==> src/rtl/vote_pkg.sv <==
// Shared constants and types for the vote collector: voter count, ballot width
// and the round-state encoding.
package vote_pkg;

  localparam int NUM_VOTERS = 4;
  localparam int BALLOT_W   = NUM_VOTERS;

  typedef enum logic [1:0] {
    ST_IDLE    = 2'd0,
    ST_COLLECT = 2'd1,
    ST_DONE    = 2'd2
  } vote_state_t;

endpackage

==> src/rtl/vote_edge.sv <==
// Rising-edge detector for one synchronous button level: flags a press when
// the input is 1 now and was 0 at the previous edge.
module vote_edge (
  input  logic clk,
  input  logic rst,
  input  logic d_i,
  output logic rise_o
);

  logic prev_q;

  // The previous sample tracks the input in every state, so a held button
  // never looks like a fresh press.
  always_ff @(posedge clk or posedge rst) begin
    if (rst) prev_q <= 1'b0;
    else     prev_q <= d_i;
  end

  assign rise_o = d_i & ~prev_q;

endmodule

==> src/rtl/vote_collector.sv <==
// Collects one yes/no vote per voter per round and presents the held ballot.
// A round closes when everyone has voted or the round timer runs out.
module vote_collector
  import vote_pkg::*;
#(
  parameter int TIMEOUT_CYCLES = 1000
) (
  input  logic                clk,
  input  logic                rst,
  input  logic                open,
  input  logic [BALLOT_W-1:0] yes,
  input  logic [BALLOT_W-1:0] no,
  output logic [BALLOT_W-1:0] ballot,
  output logic                ballot_valid,
  output logic [BALLOT_W-1:0] voted,
  output logic                busy,
  output logic                timed_out
);

  localparam int TW = $clog2(TIMEOUT_CYCLES);
  // Timer value at the edge where it steps to TIMEOUT_CYCLES-1 and closes the round.
  localparam logic [TW-1:0] TMO_LAST = TW'(TIMEOUT_CYCLES - 2);

  vote_state_t         state_q, state_d;
  logic [TW-1:0]       timer_q, timer_d;
  logic [BALLOT_W-1:0] voted_q, voted_d;
  logic [BALLOT_W-1:0] ballot_q, ballot_d;
  logic                timed_out_q, timed_out_d;
  logic [BALLOT_W-1:0] yes_rise, no_rise;

  for (genvar k = 0; k < NUM_VOTERS; k++) begin : g_edge
    vote_edge u_yes (.clk(clk), .rst(rst), .d_i(yes[k]), .rise_o(yes_rise[k]));
    vote_edge u_no  (.clk(clk), .rst(rst), .d_i(no[k]),  .rise_o(no_rise[k]));
  end

  always_comb begin
    state_d     = state_q;
    timer_d     = timer_q;
    voted_d     = voted_q;
    ballot_d    = ballot_q;
    timed_out_d = timed_out_q;
    case (state_q)
      ST_IDLE, ST_DONE: begin
        if (open) begin
          state_d     = ST_COLLECT;
          timer_d     = '0;
          voted_d     = '0;
          ballot_d    = '0;
          timed_out_d = 1'b0;
        end
      end
      ST_COLLECT: begin
        timer_d = timer_q + 1'b1;
        // Simultaneous yes and no cancel each other; the voter may try again.
        for (int k = 0; k < NUM_VOTERS; k++) begin
          if (!voted_q[k] && (yes_rise[k] ^ no_rise[k])) begin
            voted_d[k]  = 1'b1;
            ballot_d[k] = yes_rise[k];
          end
        end
        if (&voted_d) begin
          state_d     = ST_DONE;
          timed_out_d = 1'b0;
        end else if (timer_q == TMO_LAST) begin
          state_d     = ST_DONE;
          timed_out_d = 1'b1;
        end
      end
      default: state_d = ST_IDLE;
    endcase
  end

  always_ff @(posedge clk or posedge rst) begin
    if (rst) begin
      state_q     <= ST_IDLE;
      timer_q     <= '0;
      voted_q     <= '0;
      ballot_q    <= '0;
      timed_out_q <= 1'b0;
    end else begin
      state_q     <= state_d;
      timer_q     <= timer_d;
      voted_q     <= voted_d;
      ballot_q    <= ballot_d;
      timed_out_q <= timed_out_d;
    end
  end

  assign ballot       = ballot_q;
  assign voted        = voted_q;
  assign timed_out    = timed_out_q;
  assign busy         = (state_q == ST_COLLECT);
  assign ballot_valid = (state_q == ST_DONE);

endmodule

==> config.mk <==
export PLATFORM = asap7
export DESIGN_NAME = vote_collector
export DESIGN_NICKNAME = d
export VERILOG_FILES = /design/src/rtl/vote_pkg.sv /design/src/rtl/vote_edge.sv /design/src/rtl/vote_collector.sv
export SDC_FILE = /design/constraint.sdc
export NUM_CORES = 1
export LEC_CHECK = 0
export BUFFER_PORTS_ARGS = -buffer_cell BUFx2_ASAP7_75t_R
export CAP_MARGIN = 20
export CORE_MARGIN = 1
export CORE_UTILIZATION = 46
export CORNER = BC
export DETAILED_ROUTE_END_ITERATION = 16
export GPL_ROUTABILITY_DRIVEN = 0
export PLACE_DENSITY = 0.73
export SETUP_SLACK_MARGIN = 50.0
export SYNTH_ARGS = -nofsm -noshare
export SYNTH_HDL_FRONTEND = slang
export SYNTH_SLANG_ARGS = --single-unit
export TNS_END_PERCENT = 20
==> constraint.sdc <==
# times in ps, capacitances in fF
create_clock -name clk -period 290 [get_ports clk]
set_input_delay 29 -clock clk [delete_from_list [all_inputs] [get_ports clk]]
set_output_delay 29 -clock clk [all_outputs]
set_load 2 [all_outputs]
-- Yosys cells after proc, flatten, opt, wreduce, memory -nomap -nowiden
Cells that the tools add are included.
- bits in registers: 29
- bits in latches: 0
- bits in writable memories: 0
- ROM bits: 0
- input port bits: 11
- output and inout port bits: 11
- word-level logic and storage cells: 90
- memories kept: 0
- add/sub/neg operators: 1
- multipliers: 0
- div/mod/pow operators: 0
- magnitude comparators: 0
- equality and inequality tests: 9
- shift-type cells: 0
- mux-type cells: 25
- bitwise operators: 20
- reduce and logical (&&, ||, !) cells: 19
- operators by type and width (cell ; number):
    $pmux 10 s2 ; 1
    $pmux 4 s2 ; 2
    $mux 1 ; 15
    $reduce_and 3->1 ; 5
    $add 10x1->10 const B ; 1
    $eq 10x10->1 const B ; 1
    $mux 10 ; 1
    $and 1x1->1 ; 8
    $ne 2x1->1 const B ; 4
    $not 1->1 ; 8
    $mux 2 ; 3
    $logic_and 1x1->1 ; 4
    $logic_not 1->1 ; 4
    $mux 4 ; 1
    $pmux 2 s2 ; 1
    $reduce_and 2->1 ; 2
    $reduce_and 4->1 ; 1
    $xor 1x1->1 ; 4
    $ne 3x1->1 const B ; 1
    $eq 2x1->1 const B ; 1
    $eq 2x2->1 const B ; 1
    $logic_not 2->1 ; 1
    $ne 2x2->1 const B ; 1
    $pmux 1 s2 ; 1
    other kinds (2) ; 2

-- Logic depth before layout (Yosys ltp)
Gate-level depths: netlist of the first run.
- word-level depth: 9
- gate-level depth with buffers: 6
- gate-level depth less buffers: 6

-- Modules after synthesis
Synthesis of the first run repeated with hierarchy kept, for this count alone.
- cell total of the unflattened synthesis: 165
- area, all modules: 22.891 um^2
- modules (own cells, without submodules) (module ; instances ; cells an instance ; area an instance (um^2) ; seq. area each (um^2)):
    vote_collector ; 1 ; 133 ; 17.992 ; 7.961
    vote_edge ; 8 ; 4 ; 0.612 ; 0.379

-- Worst setup path after synthesis of the first run
No wires, ideal clock.
- path kind: register to register
- from: register timer_q[1]
- to: register timer_q[7]
- setup time: 5.3 ps
- arrival time: 190.3 ps
- data required time: 284.7 ps
- path slack: 94.4 ps
- stages on the path, launching flop included: 7
- path buffers: 1
- clock period less this slack: 195.6 ps
- cell sequence: DFFASRHQNx1 > OR2x2 > OR5x1 > BUFx3 > OR3x2 > OA211x2 > AO21x2
- longest elaborated chain between the ends: 2
- RTL lines (what ; line ; text):
    start: declaration ; vote_collector.sv:25 ; logic [TW-1:0] timer_q, timer_d;
    start signal: assignment ; vote_collector.sv:82 ; timer_q <= timer_d;
    $add 10x1->10 ; vote_collector.sv:53 ; timer_d = timer_q + 1'b1;
    $pmux 10 s2 ; vote_collector.sv:42 ; case (state_q)
Every way passes these cells.
A chain may end at the register's enable or synchronous reset.

-- Worst setup path after layout of the first run
- from: register state_q[0]
- to: output port busy
- longest elaborated chain between the ends: 1
- RTL lines (what ; line ; text):
    start: declaration ; vote_collector.sv:24 ; vote_state_t state_q, state_d;
    start signal: assignment ; vote_collector.sv:81 ; state_q <= state_d;
    $eq 2x1->1 ; vote_collector.sv:92 ; assign busy = (state_q == ST_COLLECT);
    end: declaration ; vote_collector.sv:16 ; output logic busy,
Every way passes these cells.

==> flow_metrics.py, run 1 <==
metrics = {
    "outcome": {
        "status": "finished clean",
    },
    "floorplanning": {
        "die_area_um2": 75.6,
        "rows": 24,
        "num_io_pins": 22,
        "die_width_um": 8.70,
        "fp.coreArea_um2": 43.0,
        "die_h_um": 8.70,
        "initial_core_util_pct": 47.9,
    },
    "logic_synthesis": {
        "syn_area_um2": 20.6,
        "synth_cells": 138,
        "ys_ff_latch": 29,
        "avgSynthCellArea_um2": 0.150,
        "synth_cell_type_count": 27,
        "seq_area_frac_synth_pct": 53.3,
        "ys_warn_count": 1,
    },
    "placed_design": {
        "dpl.hpwl_um": 270,
        "port_buffers": 21,
        "dp_slack_ps": 87.7,
    },
    "setup_path": {
        "start_kind": "flip-flop",
        "path_delay_family": "buffers and inverters",
        "required_ps": 261,
        "end_kind": "primary output",
        "cpMaxStageDelayCell": "DFFASRHQNx1",
        "cp_slowest_stage_delay_ps": 58,
        "path_class": "flip-flop to primary output",
        "worstPathCellList": "INVx1 > NAND2x2 > INVx1 > BUFx2",
        "worst-path-buf-inv": 3,
        "crit_fanout": 9,
        "path_common_cell": "INVx1",
        "cp.arrival_ps": 197,
    },
    "clock_network": {
        "numCtsBuffers": 5,
        "cts_buffer_depth": 2,
        "cts.htree.levels": 2,
        "clkSlewWorstSetupHoldPaths_ps": 19,
        "clock_latency_ps": 35,
        "tritoncts": "built",
        "cts_setup_buffers": 0,
        "cts_sinks": 29,
        "cts-root-buf": "BUFx2",
    },
    "routing": {
        "wirelength_um": 367,
        "wl_m4_um": 26,
        "ant_nets": 0,
        "wl_per_cell_um": 1.47,
        "first_pass_iters": 2,
        "vias": 1483,
        "wl_m2_um": 130,
        "drt_drc_violations_left": 0,
        "dr_wl_m3_um": 192,
        "drtIter0Drc": 37,
        "viasPerCell": 5.96,
    },
    "final_layout": {
        "layout-drive-gt1-share_pct": 32.8,
        "postLayoutCoreUtil_pct": 60.1,
        "fin_nets": 211,
        "area_growth_pct": 25.3,
        "multi_input_comb_area_um2": 8.49,
        "fillerInstances": 238,
        "ff_latch_area_um2": 11.0,
        "num_antenna_cells": 0,
    },
    "sta": {
        "fmax_ghz": 4.42,
        "tns_ps": 0,
        "finalHoldViolCount": 0,
        "fin_skew_ps": 2.31,
        "fin_hold_ws_ps": 2.63,
        "maxSlewViolCount": 0,
        "fin_ws_ps": 63.6,
        "fin_crit_ps": 226,
        "rsz0062_at_grt": "no",
        "fin_crit_sh_pct": 78.1,
        "finalSetupViolCount": 0,
        "tightestPinTransition_ps": 177,
        "slew_headroom_pct": 44.5,
    },
    "worst_hold_path": {
        "hold_path_class": "input pin to flip-flop",
    },
    "global_route": {
        "overflow": 0,
        "grt_max_degree": 30,
        "grt_pass1_vias": 1438,
        "grt_pass1_wl_um": 628,
        "grt.total_usage_pct": 6.43,
    },
    "power": {
        "ir_drop_v": 0.00360,
        "pwr_density_cell_nw_per_um2": 21000,
        "p_leak_nw": 11.5,
        "power_uw": 542,
    },
    "flow_run": {
        "maxCapViolations": 0,
    },
}
[cells in the mapped netlist]
cell type,n,area (um^2)
DFFASRHQNx1,29,11.0
INVx1,23,1.01
AND2x2,10,0.875
AO21x1,10,0.875
NAND2x1,8,0.700
AO32x1,7,0.816
NOR2x1,7,0.612
OA21x2,5,0.510
OR3x1,5,0.437
AND3x1,4,0.350
AND4x1,4,0.408
OA211x2,4,0.467
XNOR2x2,3,0.481
AO21x2,2,0.204
AOI22x1,2,0.292
OAI21x1,2,0.233
OR2x2,2,0.175
OR5x1,2,0.233
AOI21x1,1,0.117
BUFx2,1,0.0729
BUFx3,1,0.0875
NOR3x1,1,0.160
OAI22x1,1,0.146
OR3x2,1,0.102
OR3x4,1,0.131
OR4x1,1,0.102
TIEHIx1,1,0.0437
[stage by stage]
stage	cell area, um^2	instances
after floorplan	21.9	166
after global routing	25.9	249
after CTS	25.8	249
final	25.9	249
after global placement	24.6	233
after detailed placement	24.6	233
[path summary, 6_finish.rpt]
| check | from | slack, ps | depth (start not counted) | endpoint |
|---|---|---|---|---|
| worst min-delay path | no[2] | 3 | 2 | g_edge[2].u_no.prev_q$_DFF_PP0_ |
| worst min register to register | timer_q[3]$_DFFE_PP0P_ | 50 | 1 | timer_q[3]$_DFFE_PP0P_ |
| min in group asynchronous | rst | 38 | 2 | g_edge[3].u_yes.prev_q$_DFF_PP0_ |
| worst max-delay path | state_q[0]$_DFFE_PP0P_ | 64 | 4 | busy |
| max in group asynchronous | rst | 228 | 2 | timer_q[2]$_DFFE_PP0P_ |
| worst max register to register | state_q[1]$_DFFE_PP0P_ | 84 | 5 | timer_q[7]$_DFFE_PP0P_ |
[final cells by class]
class,count,share of cell area (%)
multi-input combinational,83,32.8
tap,48,5.41
clock buffer,8,2.26
inverter,23,3.89
timing repair buffer,29,8.18
sequential,29,42.5
tie,29,4.91
[per-layer routing]
metal	track usage, %	part of all wire (%)
M7	0	0
M6	0	0
M5	2.94	4.9
M4	2.70	7.1
M3	13.3	52
M2	12.4	35
[sequential cells by signal, summed over array words and instances, names as in the netlist]
register / flops
ballot: 4
g_edge.u_no.prev_q: 4
voted: 4
g_edge.u_yes.prev_q: 4
timer_q: 10
state_q: 2
timed_out: 1
[timing repair]
item                                    in CTS  in global routing
endpoints found under the hold margin        8                  0
endpoints found under the setup margin       0                  1
hold buffers                                 8                  0
resized for setup                            0                  1
[report_power, final]
part	leakage, nW	total, mW	switching [mW]	internal [mW]
registers	3.22	0.215	0.0404	0.174
clock network	0.348	0.0853	0.0491	0.0362
logic	7.95	0.242	0.126	0.116
[placed cells by master (no fill, tap or decap), types with 2 or more instances in the layout]
cell         instances
NOR2x1               7
AO21x2               2
OA21x2               5
AND2x2              10
OR2x2                2
OAI21x1              2
NAND2x1              7
OR5x1                2
TIEHIx1             29
AO32x1               7
DFFASRHQNx1         29
BUFx2               37
AOI22x1              2
OA211x2              4
OR3x1                5
XNOR2x2              3
AND4x1               4
AO21x1              10
AND3x1               4
INVx1               23
[cell families (layout without fill, tap and decap cells)]
group,count (synthesis),in the layout,share of synthesized area [%]
compound gates,34,34,17.7
buf+inv,25,60,5.65
flops,29,29,53.3
simple gates,46,46,20.8
xor+xnor,3,3,2.33
other cells,1,29,0.212
Note: power is estimated with default switching activity, not from simulation.
==> inputs of run 2 (changes only) <==
--- a/config.mk
+++ b/config.mk
@@ -12,7 +12,7 @@
 export CORNER = BC
 export DETAILED_ROUTE_END_ITERATION = 16
 export GPL_ROUTABILITY_DRIVEN = 0
-export PLACE_DENSITY = 0.73
+export PLACE_DENSITY = 0.75
 export SETUP_SLACK_MARGIN = 50.0
 export SYNTH_ARGS = -nofsm -noshare
 export SYNTH_HDL_FRONTEND = slang
==> constraint.sdc (replaced) <==
# times in ps, capacitances in fF
create_clock -name clk -period 200 [get_ports clk]
set_input_delay 20 -clock clk [delete_from_list [all_inputs] [get_ports clk]]
set_output_delay 20 -clock clk [all_outputs]
set_load 2 [all_outputs]
==> run 2 against run 1 <==
Against the previous run: clock skew rose by 1.6 ps; routed wire length rose by 4.9%; sequential share of layout area fell by 3.5 points; utilization rose by 5.4 points; setup slack got worse by 43 ps; register-to-register slack got worse by 63 ps; largest cell class unchanged.
==> flow_metrics.py, run 2 (same netlist as run 1, synthesis figures left out) <==
metrics = {
    "sta": {
        "fin_crit_sh_pct": 89.6,
        "slew_headroom_pct": 78.3,
        "finalSetupViolCount": 0,
        "fin_ws_ps": 20.8,
        "tns_ps": 0,
        "tightestPinTransition_ps": 69.4,
        "finalHoldViolCount": 0,
        "rsz0062_at_grt": "yes",
        "fin_crit_ps": 179,
        "maxSlewViolCount": 0,
        "fmax_ghz": 5.58,
        "fin_hold_ws_ps": 2.87,
        "fin_skew_ps": 3.91,
    },
    "routing": {
        "wl_per_cell_um": 1.41,
        "drtIter0Drc": 27,
        "first_pass_iters": 2,
        "viasPerCell": 5.71,
        "vias": 1560,
        "ant_nets": 0,
        "wirelength_um": 385,
        "drt_drc_violations_left": 0,
    },
    "setup_path": {
        "crit_fanout": 3,
        "path_class": "flip-flop to flip-flop",
        "required_ps": 224,
        "cp.arrival_ps": 203,
        "end_kind": "flip-flop",
        "r2r-start": "state_q[0]$_DFFE_PP0P_",
        "startpoint": "state_q[0]$_DFFE_PP0P_",
        "start_kind": "flip-flop",
    },
    "placed_design": {
        "dpl.hpwl_um": 287,
        "dp_slack_ps": 10.9,
        "place_area_um2": 25.3,
        "port_buffers": 21,
    },
    "final_layout": {
        "fin_nets": 235,
        "postLayoutCoreUtil_pct": 65.4,
        "num_antenna_cells": 0,
        "layout-drive-gt1-share_pct": 40.9,
        "layout_common_cells": "BUFx2 (44), DFFASRHQNx1 (29), TIEHIx1 (29)",
        "design_area_um2": 28.2,
        "largest-register": "timer_q",
        "final_common_cell": "BUFx2",
        "largest_reg_flops": 10,
        "area_growth_pct": 36.5,
    },
    "clock_network": {
        "tritoncts": "built",
        "cts_buffer_depth": 2,
        "clkSlewWorstSetupHoldPaths_ps": 24,
        "cts.htree.levels": 2,
        "clock_latency_ps": 38,
        "cts-root-buf": "BUFx2",
        "cts_sinks": 29,
        "numCtsBuffers": 5,
    },
    "power": {
        "ir_drop_v": 0.00781,
        "p_leak_nw": 13.7,
        "pwr_density_cell_nw_per_um2": 31000,
    },
    "floorplanning": {
        "die_width_um": 8.70,
        "rows": 24,
        "fp.coreArea_um2": 43.0,
        "die_area_um2": 75.6,
        "die_h_um": 8.70,
        "initial_core_util_pct": 47.9,
        "num_io_pins": 22,
    },
    "global_route": {
        "overflow": 0,
        "grt_pass1_wl_um": 642,
        "grt_max_degree": 19,
        "grt.total_usage_pct": 6.67,
        "grt_pass1_vias": 1509,
    },
    "worst_hold_path": {
        "hold_path_class": "input pin to flip-flop",
        "hp-start": "no[2]",
    },
    "flow_run": {
        "maxCapViolations": 0,
    },
    "outcome": {
        "status": "finished clean",
    },
}
[run 2: routing by layer]
layer  track usage (%)  wire length (um)
M5                2.77                16
M3                14.4               206
M6                   0                 0
M4                2.70                32
M2                12.5               130
M7                   0                 0
[run 2: worst max-delay path, cell delays in order, from the launching register on]
cell and delay, ps:
DFFASRHQNx1 49, BUFx3 19, OR5x1 32, BUFx3 18, NOR3x2 11, AND4x1 23, AO21x1 12
[run 2: metrics by stage]
stage / power, mW / cells
5_1_grt: 0.904 / 273
6_report: 0.873 / 273
3_5_place_dp: 0.695 / 241
4_1_cts: 0.875 / 273
2_1_floorplan: 0.586 / 166
3_3_place_gp: 0.689 / 241
[run 2: layout make-up]
| class | count | area [um^2] |
|---|---|---|
| Clock inverter | 2 | 0.146 |
| Tap cell | 48 | 1.40 |
| Clock buffer | 6 | 0.598 |
| Fill cell | 209 | 14.9 |
| Sequential cell | 29 | 11.0 |
| Tie cell | 29 | 1.27 |
| Inverter | 23 | 1.02 |
| Multi-Input combinational cell | 83 | 8.62 |
| Timing Repair Buffer | 53 | 4.13 |
[run 2: worst paths after layout]
path                            depth (start not counted)  slack, ps                              end
worst max-delay path                                    6         21           timer_q[8]$_DFFE_PP0P_
worst min-delay path                                    3          3  g_edge[2].u_no.prev_q$_DFF_PP0_
worst max register to register                          6         21           timer_q[8]$_DFFE_PP0P_
worst min register to register                          3         50            ballot[3]$_DFFE_PP0P_
max in group asynchronous                               4        137            ballot[0]$_DFFE_PP0P_
min in group asynchronous                               3          5  g_edge[3].u_no.prev_q$_DFF_PP0_
[run 2: what timing repair did]
item,CTS,global route
resized for setup,3,0
pin swaps,7,0
hold buffers,18,0
gates cloned,0,0
endpoints found under the hold margin,20,0
setup buffers,6,0
endpoints found under the setup margin,20,21
[run 2: power breakdown]
part / switching [mW] / internal (mW)
sequential: 0.0378 / 0.252
combinational: 0.218 / 0.212
clock: 0.0803 / 0.0724
